===== config.mk =====
export PLATFORM = ihp-sg13g2
export DESIGN_NAME = mtm_alu_rx_ctl
export DESIGN_NICKNAME = d
export VERILOG_FILES = /design/src/rtl/mtm_alu_pkg.sv /design/src/rtl/mtm_alu_rx_ctl_crc4.sv /design/src/rtl/mtm_alu_rx_ctl.sv
export SDC_FILE = /design/constraint.sdc
export NUM_CORES = 1
export LEC_CHECK = 0
export BUFFER_PORTS_ARGS = -buffer_cell sg13g2_buf_2
export CAP_MARGIN = 10
export CORE_ASPECT_RATIO = 0.8
export CORE_MARGIN = 35
export CORE_UTILIZATION = 58
export CTS_CLUSTER_DIAMETER = 80
export DETAILED_ROUTE_END_ITERATION = 8
export GPL_ROUTABILITY_DRIVEN = 1
export PLACE_DENSITY = 0.81
export SETUP_SLACK_MARGIN = 0.05
export SKIP_CTS_REPAIR_TIMING = 1
export SYNTH_ARGS = -nofsm -noshare
export SYNTH_HDL_FRONTEND = slang
export SYNTH_SLANG_ARGS = --single-unit

===== constraint.sdc =====
create_clock -name clk -period 1.43 [get_ports clk]
set_input_delay 0.286 -clock clk [delete_from_list [all_inputs] [get_ports clk]]
set_output_delay 0.286 -clock clk [all_outputs]
set_load 0.01 [all_outputs]

===== src/rtl/mtm_alu_pkg.sv =====
// Shared constants for the MTM ALU serial command receiver.
// Op codes, error flag layout, packet geometry, CRC polynomial.
package mtm_alu_pkg;

  localparam logic [2:0] OP_AND = 3'b000;
  localparam logic [2:0] OP_OR  = 3'b001;
  localparam logic [2:0] OP_ADD = 3'b100;
  localparam logic [2:0] OP_SUB = 3'b101;

  localparam int ERR_DATA_BIT = 2;
  localparam int ERR_CRC_BIT  = 1;
  localparam int ERR_OP_BIT   = 0;

  localparam int PKT_LEN    = 11;
  // flag + 8 payload bits; start and stop handled by their own states
  localparam int SHIFT_BITS = PKT_LEN - 2;

  localparam logic [3:0] DATA_PER_FRAME = 4'd8;
  localparam logic [3:0] DCNT_SAT       = 4'd9;

  // x^4 + x + 1
  localparam logic [4:0] CRC_POLY = 5'b10011;

  typedef enum logic [1:0] {
    ST_IDLE,
    ST_SHIFT,
    ST_CHECK_STOP
  } rx_state_t;

  function automatic logic op_legal(input logic [2:0] op);
    return (op == OP_AND) || (op == OP_OR) ||
           (op == OP_ADD) || (op == OP_SUB);
  endfunction

endpackage


===== src/rtl/mtm_alu_rx_ctl_crc4.sv =====
// Combinational CRC4 (x^4+x+1, init 0) over a 68-bit word, MSB first.
// Ports: data_i [67:0] message, crc_o [3:0] remainder.
module mtm_alu_crc4
  import mtm_alu_pkg::*;
(
  input  logic [67:0] data_i,
  output logic [3:0]  crc_o
);

  always_comb begin
    logic [3:0] c;
    logic       fb;
    c = '0;
    for (int i = 67; i >= 0; i--) begin
      fb = c[3] ^ data_i[i];
      c  = {c[2:0], 1'b0} ^ (fb ? CRC_POLY[3:0] : 4'b0000);
    end
    crc_o = c;
  end

endmodule


===== src/rtl/mtm_alu_rx_ctl.sv =====
// Serial command receiver: deframes 11-bit packets, assembles operands,
// validates CTL packets and hands commands to the ALU core via valid/ready.
// Ports: clk, rst (sync, active high), sin (serial in, idle high),
// op_valid/op_ready handshake, op_a/op_b [31:0], op_code [2:0],
// err_valid pulse, err_flags [2:0] = {DATA, CRC, OP}.
// Build option: MTM_ALU_CRC_CHECK_EN enables the CTL CRC check.
module mtm_alu_rx_ctl
  import mtm_alu_pkg::*;
(
  input  logic        clk,
  input  logic        rst,
  input  logic        sin,
  output logic        op_valid,
  input  logic        op_ready,
  output logic [31:0] op_a,
  output logic [31:0] op_b,
  output logic [2:0]  op_code,
  output logic        err_valid,
  output logic [2:0]  err_flags
);

  rx_state_t   state_q, state_d;
  logic [3:0]  bcnt_q, bcnt_d;
  logic [8:0]  sh_q, sh_d;
  logic [63:0] buf_q, buf_d;
  logic [3:0]  dcnt_q, dcnt_d;
  logic        opv_q, opv_d;
  logic [31:0] a_q, a_d;
  logic [31:0] b_q, b_d;
  logic [2:0]  code_q, code_d;
  logic        errv_q, errv_d;
  logic [2:0]  errf_q, errf_d;

  logic        data_err;
  logic        crc_err;
  logic        op_err;

`ifdef MTM_ALU_CRC_CHECK_EN
  logic [3:0] crc_calc;
  logic       ctl_unused;

  // buf_q is {B, A}; the CTL flag bit is always 1 here
  mtm_alu_crc4 u_crc (
    .data_i ({buf_q, 1'b1, sh_q[6:4]}),
    .crc_o  (crc_calc)
  );

  assign crc_err    = (crc_calc != sh_q[3:0]);
  assign ctl_unused = sh_q[7];
`else
  logic ctl_unused;

  assign crc_err    = 1'b0;
  assign ctl_unused = ^{sh_q[7], sh_q[3:0]};
`endif

  assign data_err = (dcnt_q != DATA_PER_FRAME);
  assign op_err   = !op_legal(sh_q[6:4]);

  always_comb begin
    state_d = state_q;
    bcnt_d  = bcnt_q;
    sh_d    = sh_q;
    buf_d   = buf_q;
    dcnt_d  = dcnt_q;
    opv_d   = opv_q;
    a_d     = a_q;
    b_d     = b_q;
    code_d  = code_q;
    errv_d  = 1'b0;
    errf_d  = 3'b000;

    if (opv_q && op_ready)
      opv_d = 1'b0;

    unique case (state_q)
      ST_IDLE: begin
        if (!sin) begin
          state_d = ST_SHIFT;
          bcnt_d  = '0;
        end
      end
      ST_SHIFT: begin
        sh_d   = {sh_q[7:0], sin};
        bcnt_d = bcnt_q + 4'd1;
        if (bcnt_q == 4'(SHIFT_BITS - 1))
          state_d = ST_CHECK_STOP;
      end
      ST_CHECK_STOP: begin
        state_d = ST_IDLE;
        if (!sin) begin
          errv_d               = 1'b1;
          errf_d[ERR_DATA_BIT] = 1'b1;
          dcnt_d               = '0;
        end else if (!sh_q[8]) begin
          buf_d = {buf_q[55:0], sh_q[7:0]};
          if (dcnt_q != DCNT_SAT)
            dcnt_d = dcnt_q + 4'd1;
        end else begin
          dcnt_d = '0;
          if (data_err || crc_err || op_err) begin
            errv_d = 1'b1;
            if (data_err)
              errf_d[ERR_DATA_BIT] = 1'b1;
            else if (crc_err)
              errf_d[ERR_CRC_BIT] = 1'b1;
            else
              errf_d[ERR_OP_BIT] = 1'b1;
          end else if (opv_q && !op_ready) begin
            // previous command still held: drop this one
            errv_d               = 1'b1;
            errf_d[ERR_DATA_BIT] = 1'b1;
          end else begin
            opv_d  = 1'b1;
            b_d    = buf_q[63:32];
            a_d    = buf_q[31:0];
            code_d = sh_q[6:4];
          end
        end
      end
      default: state_d = ST_IDLE;
    endcase
  end

  always_ff @(posedge clk) begin
    if (rst) begin
      state_q <= ST_IDLE;
      bcnt_q  <= '0;
      sh_q    <= '0;
      buf_q   <= '0;
      dcnt_q  <= '0;
      opv_q   <= 1'b0;
      a_q     <= '0;
      b_q     <= '0;
      code_q  <= '0;
      errv_q  <= 1'b0;
      errf_q  <= '0;
    end else begin
      state_q <= state_d;
      bcnt_q  <= bcnt_d;
      sh_q    <= sh_d;
      buf_q   <= buf_d;
      dcnt_q  <= dcnt_d;
      opv_q   <= opv_d;
      a_q     <= a_d;
      b_q     <= b_d;
      code_q  <= code_d;
      errv_q  <= errv_d;
      errf_q  <= errf_d;
    end
  end

  assign op_valid  = opv_q;
  assign op_a      = a_q;
  assign op_b      = b_q;
  assign op_code   = code_q;
  assign err_valid = errv_q;
  assign err_flags = errf_q;

endmodule


# After elaboration in Yosys (flattened, before gate mapping)

Index checks and enable logic that the tools add are counted.

Register bits: 155

Reduce and logical (&&, ||, !) cells: 18
Mux-type cells: 24
Bitwise gates (word level): 5
$add $sub $neg: 2
Eq/ne operators: 11

Operators with widths:

| cell                  | number |
|---|---|
| $mux W4               | 4 |
| $mux W1               | 14 |
| $add A4 B1 Y4 const B | 2 |
| $ne A4 B4 Y1 const B  | 2 |
| $pmux W4 S2           | 1 |
| $eq A3 B3 Y1 const B  | 2 |
| $mux W2               | 3 |
| $reduce_and A2 Y1     | 3 |
| $not A1 Y1            | 5 |
| $reduce_and A5 Y1     | 1 |
| $reduce_or A5 Y1      | 1 |
| $eq A4 B4 Y1 const B  | 1 |
| $logic_or A1 B1 Y1    | 4 |
| $ne A2 B2 Y1 const B  | 2 |
| $pmux W2 S2           | 1 |
| $eq A3 B1 Y1 const B  | 1 |
| $logic_not A3 Y1      | 1 |
| $mux W3               | 1 |
| $ne A3 B1 Y1 const B  | 1 |
| $reduce_and A3 Y1     | 1 |
| $eq A2 B1 Y1 const B  | 1 |
| $eq A2 B2 Y1 const B  | 1 |
| $logic_and A1 B1 Y1   | 2 |
| $logic_not A1 Y1      | 2 |
| 3 further kinds       | 3 |

# Longest topological paths before layout

Gate-level depths: netlist of the first run.

Word-level depth: 10
Mapped depth: 9
Depth with buffers taken out: 4

# Worst setup path after synthesis of the first run

OpenSTA, ideal clock, no wires.

Kind: flip-flop to flip-flop
From: register dcnt_q[0]
To: register a_q[10], in the netlist op_a[10]
Library setup time: 0.122 ns
Setup slack: 0.204 ns
Arrival: 1.104 ns
Period minus slack after synthesis: 1.226 ns
Required time: 1.308 ns
Stages on the path, launching flop included: 9
Buffers on the path: 4
Path through: dfrbpq_1 > buf_16 > nor2_2 > nand4_1 > nor4_2 > buf_8 > buf_16 > buf_16 > mux2_1

Cells in the longest elaborated chain, start to end: 4

RTL lines:

| element                     | RTL line              | source |
|---|---|---|
| from (decl)                 | mtm_alu_rx_ctl.sv:26  | `logic [3:0] dcnt_q, dcnt_d;` |
| from (signal assigned)      | mtm_alu_rx_ctl.sv:143 | `dcnt_q <= dcnt_d;` |
| $ne A4 B4 Y1                | mtm_alu_rx_ctl.sv:57  | `assign data_err = (dcnt_q != DATA_PER_FRAME);` |
| $logic_or A1 B1 Y1          | mtm_alu_rx_ctl.sv:101 | `if (data_err \|\| crc_err \|\| op_err) begin` |
| $not A1 Y1 (no line)        | --                    |  |
| $reduce_and A5 Y1 (no line) | --                    |  |
| to (signal assigned)        | mtm_alu_rx_ctl.sv:133 | `a_q <= '0;` |
| to (signal assigned)        | mtm_alu_rx_ctl.sv:145 | `a_q <= a_d;` |
| to (decl)                   | mtm_alu_rx_ctl.sv:28  | `logic [31:0] a_q, a_d;` |

Every way passes these cells.
A chain may end at the register's enable or synchronous reset.

# Worst setup path after layout of the first run

From: register dcnt_q[3]
To: register code_q[0], in the netlist op_code[0]

Cells in the longest elaborated chain, start to end: 4

RTL lines:

| element                     | RTL line              | source |
|---|---|---|
| $ne A4 B4 Y1                | mtm_alu_rx_ctl.sv:57  |  |
| $logic_or A1 B1 Y1          | mtm_alu_rx_ctl.sv:101 |  |
| $not A1 Y1 (no line)        | --                    |  |
| $reduce_and A5 Y1 (no line) | --                    |  |
| to (signal assigned)        | mtm_alu_rx_ctl.sv:147 | `code_q <= code_d;` |
| to (decl)                   | mtm_alu_rx_ctl.sv:30  | `logic [2:0] code_q, code_d;` |

Every way passes these cells.

==> results.py, run 1 <==
metrics = {
    "clocking": {
        "cts.path.max_buffers": 3,
        "cts_root_buffer": "buf_8",
        "cts_max_level": 5,
        "path_clk_slew_ns": 0.03,
        "cts_buffers": 49,
        "clock_latency_ns": 0.37,
        "cts_sinks": 154,
        "cts_tree": "done",
    },
    "timing": {
        "max_slew_margin_pct": 91.4,
        "worst_pin_slew_ns": 0.216,
        "fin_tns_setup_ns": 0,
        "fmax_mhz": 747,
        "drv_fanout": 1,
        "fin_crit_ns": 1.34,
        "finalHoldViolCount": 0,
        "period_share_pct": 93.7,
        "setup_viol": 0,
        "drv_slew": 0,
        "worst_clock_skew_ns": 0.00650,
        "rsz0062_at_grt": "yes",
    },
    "routing": {
        "first_iter_violations": 270,
        "drt_wl_total_um": 24200,
        "vias_per_cell": 5.32,
        "wl_per_cell_um": 23.6,
        "ant_nets": 0,
        "dr_total_vias": 5452,
        "drcViolationCount": 0,
        "dr.pass1.iters": 4,
    },
    "job": {
        "maxCapViolations": 0,
    },
    "final_layout": {
        "layout.cells.non_filler": 1025,
        "num-nets-final": 1025,
        "diodes": 0,
        "drive_gt1_share_pct": 15.3,
        "syn_to_final_growth_pct": 26.3,
    },
    "die": {
        "nWellTaps": 0,
        "dieArea_mm2": 0.0486,
        "initial_core_util_pct": 60.8,
        "die_w_um": 238,
        "rows": 34,
        "die_height_um": 204,
        "io_pins": 76,
        "core_area_mm2": 0.0215,
    },
    "critical_path": {
        "required_ns": 1.67,
        "crit_fanout": 8,
        "arrival_ns": 1.58,
        "critPathKind": "flop to flop",
        "cp-end-kind": "flop",
        "critPathLaunchType": "flop",
    },
    "yosys": {
        "synthDominantCellAreaShare_pct": 57.6,
        "yosysMostFrequentCell": "dfrbpq_1",
        "synth_flop_cell": "dfrbpq_1",
        "yosys.area.top_type": "dfrbpq_1",
        "ys_types": 28,
        "syn_inst": 700,
        "syn-mean-instance-area_um2": 18.7,
        "syn_area_mm2": 0.0131,
        "ys_ff_latch": 154,
        "netlist_top_cells_count": "154 x dfrbpq_1, 147 x nand2_1, 135 x nor2b_1",
        "synth_area_leaders": "dfrbpq_1 58%, nor2b_1 9.4%, mux2_1 8.6%, nand2_1 8.1%, a21oi_1 5.5%",
        "seq_area_frac_synth_pct": 57.6,
        "ys_warn_count": 1,
    },
    "outcome": {
        "violations": "fanout limit",
        "status": "finished with violations",
    },
    "global_routing": {
        "grt_max_degree": 17,
        "grt_pass1_wl_um": 37800,
        "grt_pass1_vias": 5617,
        "antenna_found_initial": 0,
        "grt_usage_pct": 6.55,
        "globalRouteOverflowTotal": 0,
    },
    "power_and_ir_drop": {
        "peakVddDrop_uv": 11600,
        "combPwrFrac_pct": 1.5,
        "seqPwrFrac_pct": 54.1,
        "power_frac_clock_pct": 44.3,
        "p_sw_w": 0.00160,
        "swShare_pct": 14.8,
        "power.internal_w": 0.00921,
        "p_leak_nw": 429,
        "total_power_w": 0.0108,
        "p_per_area_mw_per_mm2": 653,
    },
    "placed_design": {
        "gp_congestion": 0.521,
        "portBuffers": 74,
        "dp.cells": 967,
        "dp_hpwl_um": 18600,
    },
    "hold_path": {
        "hold_class": "input pin to flop",
    },
}
-- through the flow --
| stage | hold WS (ns) | setup WS, ns | instance area, µm² | util [%] |
|---|---|---|---|---|
| after detailed placement | 0.266 | 0.0200 | 15000 | 69.5 |
| after floorplan | 0.276 | 0.204 | 14200 | - |
| after CTS | 0.176 | 0.0633 | 16500 | 76.6 |
| after global placement | 0.265 | 0.0856 | 14900 | 69.3 |
| final | 0.191 | 0.0908 | 16500 | 76.8 |
| after global routing | 0.191 | 0.00597 | 16500 | 76.8 |
-- worst max-delay path, stage by stage, from the launching register on --
cell,delay [ns]
dfrbpq_1,0.20
nor2b_2,0.13
nand4_1,0.16
nor4_2,0.25
buf_8,0.15
buf_1,0.13
mux2_2,0.20
-- cell usage in the layout, fill, tap and decap left out, drive strengths merged --
cell	netlist	routed
a21oi	80	80
a22oi	3	3
and2	3	3
buf	58	224
dfrbpq	154	154
inv	6	12
mux2	69	69
nand2	147	147
nand2b	8	8
nand3	1	1
nand3b	1	1
nand4	4	4
nor2	13	13
nor2b	136	136
nor3	4	4
nor4	6	6
o21ai	4	4
or3	1	1
tiehi	1	154
tielo	1	1
-- routing by layer --
layer   vias to the layer above  global-route usage (%)  routed length, µm
Metal1                     2896                       -                  -
Metal2                     2460                    16.7              13600
Metal3                       96                    10.2              10100
Metal4                        0                  0.0352                505
Metal5                        -                       0                  0
-- registers in the layout, summed over array words and instances, names as in the netlist --
register	count
buf_q	64
op_code	3
sh_q	9
state_q	2
op_valid	1
bcnt_q	4
op_a	32
err_flags	2
op_b	32
dcnt_q	4
err_valid	1
-- cell families (layout without fill, tap and decap cells) --
family | count (synthesis) | in the layout | synth area share (%)
AO/OA/AOI/OAI | 87 | 87 | 6.07
multiplexers | 69 | 69 | 9.66
buffers and inverters | 64 | 236 | 5.99
flip-flops | 154 | 154 | 57.6
other | 2 | 155 | 0.111
AND/OR/NAND/NOR | 324 | 324 | 20.6
-- final cells by class --
| type | count | area [µm²] |
|---|---|---|
| clock inverter | 6 | 32.7 |
| sequential | 154 | 7540 |
| multi-input combinational | 480 | 4750 |
| clock buffer | 49 | 1500 |
| fill | 851 | 4990 |
| timing repair buffer | 175 | 1550 |
| inverter | 6 | 32.7 |
| tie | 155 | 1120 |
-- path summary, 6_finish.rpt --
kind / cells past startpoint / start / endpoint / slack (ns)
max reg2reg: 6 / dcnt_q[3] / op_code[0] / 0.09
min: 4 / op_ready / op_valid / 0.19
min reg2reg: 2 / op_code[1] / op_code[1] / 0.27
max: 6 / dcnt_q[3] / op_code[0] / 0.09
-- power by group through the flow --
stage	sequential (W)	clock, W	combinational, W
after floorplan	0.00589	0	0.000115
after global routing	0.00585	0.00501	0.000187
after CTS	0.00585	0.00480	0.000154
after global placement	0.00590	0	0.000146
final	0.00585	0.00479	0.000166
after detailed placement	0.00590	0	0.000152
Power figures use the tool's default switching activity.
==> run 2, diff against run 1 <==
REMOVE_ABC_BUFFERS = 1   (was unset)
==> results.py, run 2 (synthesis gave the netlist of run 1 again) <==
metrics = {
    "critical_path": {
        "startpoint": "dcnt_q[3]",
        "rr_worst_depth": 7,
        "endpoint": "op_a[16]",
        "path_common_cell": "buf_8",
        "crit_chain": "nor2b_2 -> nand4_1 -> nor4_2 -> buf_8 -> buf_8 -> buf_2 -> mux2_1",
        "r2r_end": "op_a[16]",
        "regToRegSetupSlack_ns": 0.10,
        "critPathLaunchType": "flop",
        "arrival_ns": 1.57,
        "path_depth": 7,
        "critPathKind": "flop to flop",
        "crit-reg2reg-launch": "dcnt_q[3]",
        "path_delay_family": "simple AND/OR/NAND/NOR gates",
        "crit_slowest_cell": "nor4_2",
        "slowest_delay_ns": 0.25,
        "crit_fanout": 8,
        "cp-end-kind": "flop",
        "crit_buf_inv": 3,
        "required_ns": 1.67,
    },
    "power_and_ir_drop": {
        "power.internal_w": 0.00921,
        "seqPwrFrac_pct": 54.2,
        "power_frac_clock_pct": 44.2,
        "p_per_area_mw_per_mm2": 649,
        "peakVddDrop_uv": 28800,
        "combPwrFrac_pct": 1.6,
        "p_sw_w": 0.00158,
        "p_leak_nw": 411,
        "swShare_pct": 14.6,
    },
    "routing": {
        "wl_per_cell_um": 23.1,
        "drcViolationCount": 0,
        "first_iter_violations": 309,
        "ant_nets": 0,
        "vias_per_cell": 5.23,
        "drt_wl_total_um": 23600,
        "dr.pass1.iters": 4,
        "dr_total_vias": 5339,
    },
    "hold_path": {
        "holdPathStages": 4,
        "hold_class": "input pin to flop",
    },
    "die": {
        "die_height_um": 204,
        "dieArea_mm2": 0.0486,
        "initial_core_util_pct": 60.8,
        "nWellTaps": 0,
        "core_area_mm2": 0.0215,
        "rows": 34,
        "io_pins": 76,
        "die_w_um": 238,
    },
    "timing": {
        "drv_fanout": 1,
        "drv_slew": 0,
        "period_share_pct": 92.8,
        "whs_ns": 0.164,
        "max_slew_margin_pct": 91.5,
        "rsz0062_at_grt": "no",
        "fin_crit_ns": 1.33,
        "worst_clock_skew_ns": 0.00553,
        "fmax_mhz": 754,
        "fin_tns_setup_ns": 0,
        "worst_pin_slew_ns": 0.214,
        "setup_viol": 0,
        "finalHoldViolCount": 0,
    },
    "clocking": {
        "clock_latency_ns": 0.36,
        "cts_max_level": 5,
        "cts_root_buffer": "buf_8",
        "cts_buffers": 49,
        "cts_sinks": 154,
        "cts_tree": "done",
        "cts.path.max_buffers": 3,
        "path_clk_slew_ns": 0.03,
    },
    "outcome": {
        "status": "finished with violations",
        "violations": "fanout limit",
    },
    "final_layout": {
        "final_cell_mix": "154 x tiehi, 152 x dfrbpq_1, 147 x nand2_1",
        "layout_commonest_cell": "tiehi",
        "fin_area_mm2": 0.0166,
        "diodes": 0,
        "syn_to_final_growth_pct": 26.9,
        "num-nets-final": 1020,
        "largest_reg_flops": 64,
        "largest-register": "buf_q",
        "drive_gt1_share_pct": 16.4,
    },
    "placed_design": {
        "dpl_cell_area_mm2": 0.0150,
        "gp_congestion": 0.509,
        "dp_hpwl_um": 17600,
        "portBuffers": 74,
    },
    "global_routing": {
        "grt_pass1_wl_um": 37000,
        "globalRouteOverflowTotal": 0,
        "grt_max_degree": 17,
        "grt_usage_pct": 6.38,
        "antenna_found_initial": 0,
        "grt_pass1_vias": 5633,
    },
    "job": {
        "maxCapViolations": 0,
    },
}
-- run 2: changes by cell type in the layout (fill, tap and decap cells not counted), sizes merged --
cell / delta
buf: -5
-- run 2: worst min-delay path, delay by kind of cell --
kind,cells,cell delay (ns)
AND/OR/NAND/NOR,1,0.07
buffers and inverters,2,0.09
AO/OA/AOI/OAI,1,0.05
-- run 2: through the flow --
step                      power [W]  worst slack, ns  utilization, %  instances
after floorplan             0.00596            -1.81               -        795
after global placement      0.00605           0.0227            69.6        963
after detailed placement    0.00605          0.00190            69.6        963
after CTS                    0.0108       0.00000566            76.8       1018
after global routing         0.0111           0.0489            77.2       1020
final                        0.0108            0.103            77.2       1020
-- run 2: final cells by class --
type	instances	area, µm²
flip-flops and latches	154	7550
fillers	919	4910
multi-input cells	480	4760
repair buffers	170	1620
clock buffers	49	1500
tie cells	155	1120
clock inverters	6	32.7
inverters	6	32.7
-- run 2: worst min path at each step --
stage / to / startpoint / slack [ns]
finish: op_valid / op_ready / 0.16
global route: op_valid / op_ready / 0.16
CTS: op_valid / op_ready / 0.14
detailed placement: op_code[1] / op_code[1] / 0.28
global placement: op_code[1] / op_code[1] / 0.27
floorplan: buf_q[56] / buf_q[56] / 0.27
-- run 2: per-layer routing --
layer | up-vias | routed length [µm] | track usage, % | share of wire [%]
Metal1 | 2893 | - | - | -
Metal2 | 2375 | 13700 | 16.6 | 58
Metal3 | 71 | 9520 | 9.71 | 40
Metal4 | 0 | 385 | 0 | 1.6
Metal5 | - | 0 | 0 | 0
-- run 2: power by group through the flow --
| stage | Clock (W) | Combinational [W] | Sequential, W |
|---|---|---|---|
| floorplan | 0 | 0.0000588 | 0.00590 |
| global placement | 0 | 0.000152 | 0.00590 |
| detailed placement | 0 | 0.000157 | 0.00590 |
| CTS | 0.00480 | 0.000159 | 0.00585 |
| global route | 0.00501 | 0.000193 | 0.00585 |
| finish | 0.00476 | 0.000171 | 0.00585 |
==> run 3, diff against run 2 <==
BUFFER_PORTS_ARGS = -buffer_cell sg13g2_buf_1   (was -buffer_cell sg13g2_buf_2)
CORE_MARGIN = 20   (was 35)
==> results.py, run 3 (synthesis gave the netlist of run 1 again) <==
metrics = {
    "global_routing": {
        "globalRouteOverflowTotal": 0,
        "grt_pass1_vias": 5589,
        "antenna_found_initial": 0,
        "grt_usage_pct": 8.28,
        "grt_max_degree": 17,
        "grt_pass1_wl_um": 35600,
    },
    "die": {
        "die_height_um": 174,
        "core_area_mm2": 0.0215,
        "dieArea_mm2": 0.0363,
        "rows": 34,
        "nWellTaps": 0,
        "die_w_um": 208,
        "initial_core_util_pct": 60.8,
        "io_pins": 76,
    },
    "placed_design": {
        "dp_hpwl_um": 16300,
        "dp.cells": 961,
        "place_ws_ns": 0.00956,
        "gp_congestion": 0.483,
        "portBuffers": 74,
    },
    "timing": {
        "fin_crit_ns": 1.33,
        "fmax_mhz": 753,
        "max_slew_margin_pct": 91.0,
        "drv_fanout": 1,
        "finalHoldViolCount": 0,
        "fin_ws_ns": 0.103,
        "worst_pin_slew_ns": 0.227,
        "drv_slew": 0,
        "period_share_pct": 92.8,
        "worst_clock_skew_ns": 0.0162,
        "rsz0062_at_grt": "no",
        "setup_viol": 0,
    },
    "routing": {
        "drt_wl_total_um": 21800,
        "wl_per_cell_um": 21.4,
        "dr.pass1.iters": 4,
        "dr_total_vias": 5342,
        "vias_per_cell": 5.25,
        "wl_metal4_um": 490,
        "drcViolationCount": 0,
        "first_iter_violations": 255,
        "wl_metal2_um": 12700,
        "ant_nets": 0,
        "highest_layer": "Metal4",
        "wl_metal3_um": 8600,
    },
    "clocking": {
        "cts_tree": "done",
        "cts_sinks": 154,
        "cts_root_buffer": "buf_8",
        "clock_latency_ns": 0.37,
        "path_clk_slew_ns": 0.03,
        "cts_max_level": 5,
        "cts_buffers": 49,
        "cts.path.max_buffers": 3,
    },
    "final_layout": {
        "drive_gt1_share_pct": 8.75,
        "fillers": 906,
        "syn_to_final_growth_pct": 25.2,
        "fin_util_pct": 76.2,
        "layout.cells.non_filler": 1017,
        "layout_commonest_cell": "tiehi",
        "diodes": 0,
        "largest_reg_flops": 64,
        "num-nets-final": 1017,
        "largest-register": "buf_q",
        "final_cell_mix": "154 x tiehi, 152 x dfrbpq_1, 147 x nand2_1",
    },
    "outcome": {
        "violations": "fanout limit",
        "status": "finished with violations",
    },
    "critical_path": {
        "required_ns": 1.68,
        "crit_fanout": 8,
        "critPathLaunchType": "flop",
        "critPathKind": "flop to flop",
        "arrival_ns": 1.58,
        "cp-end-kind": "flop",
    },
    "power_and_ir_drop": {
        "peakVddDrop_uv": 14800,
        "p_per_area_mw_per_mm2": 657,
        "p_leak_nw": 424,
    },
    "job": {
        "maxCapViolations": 0,
    },
    "hold_path": {
        "hold_class": "input pin to flop",
    },
}
-- run 3: changes by cell type in the layout (fill, tap and decap cells not counted), sizes merged --
cell,delta
buf,-3
-- run 3: per-layer routing --
layer | up-vias | GRT usage (%)
Metal1 | 2881 | -
Metal2 | 2364 | 22.6
Metal3 | 97 | 11.6
Metal4 | 0 | 0.0241
Metal5 | - | 0
-- run 3: area by class of cell --
class | instances | area [µm²] | share of cell area [%]
clock inverter | 6 | 32.7 | 0.199
clock buffer | 49 | 1500 | 9.17
timing repair buffer | 167 | 1410 | 8.57
sequential | 154 | 7550 | 46.0
multi-input combinational | 480 | 4750 | 29.0
inverter | 6 | 32.7 | 0.199
tie | 155 | 1120 | 6.86
-- run 3: metrics by stage --
stage | setup TNS [ns] | hold WS [ns] | cell area, µm² | power (W)
after floorplan | -167.40 | 0.269 | 13500 | 0.00596
after global placement | 0 | 0.270 | 14800 | 0.00604
after detailed placement | 0 | 0.286 | 14800 | 0.00605
after CTS | 0 | 0.177 | 16400 | 0.0108
after global routing | 0 | 0.181 | 16400 | 0.0110
final | 0 | 0.174 | 16400 | 0.0108
-- run 3: power breakdown --
group	internal [W]	total (W)	switching, W
combinational	0.0000352	0.000163	0.000128
clock	0.00333	0.00476	0.00144
sequential	0.00585	0.00585	0.00000621
total	0.00921	0.0108	0.00157
-- run 3: worst max-delay path, cell delays in order, from the launching register on --
cell	delay (ns)
dfrbpq_2	0.20
nor2b_2	0.12
nand4_1	0.16
nor4_2	0.26
buf_8	0.15
buf_4	0.13
mux2_2	0.19
-- run 3: final timing paths --
check,from,end,slack [ns],cells after the start
worst max-delay path,dcnt_q[3],op_b[31],0.10,6
worst min-delay path,rst,buf_q[46],0.17,3
worst max register to register,dcnt_q[3],op_b[31],0.10,6
worst min register to register,op_code[1],op_code[1],0.29,2
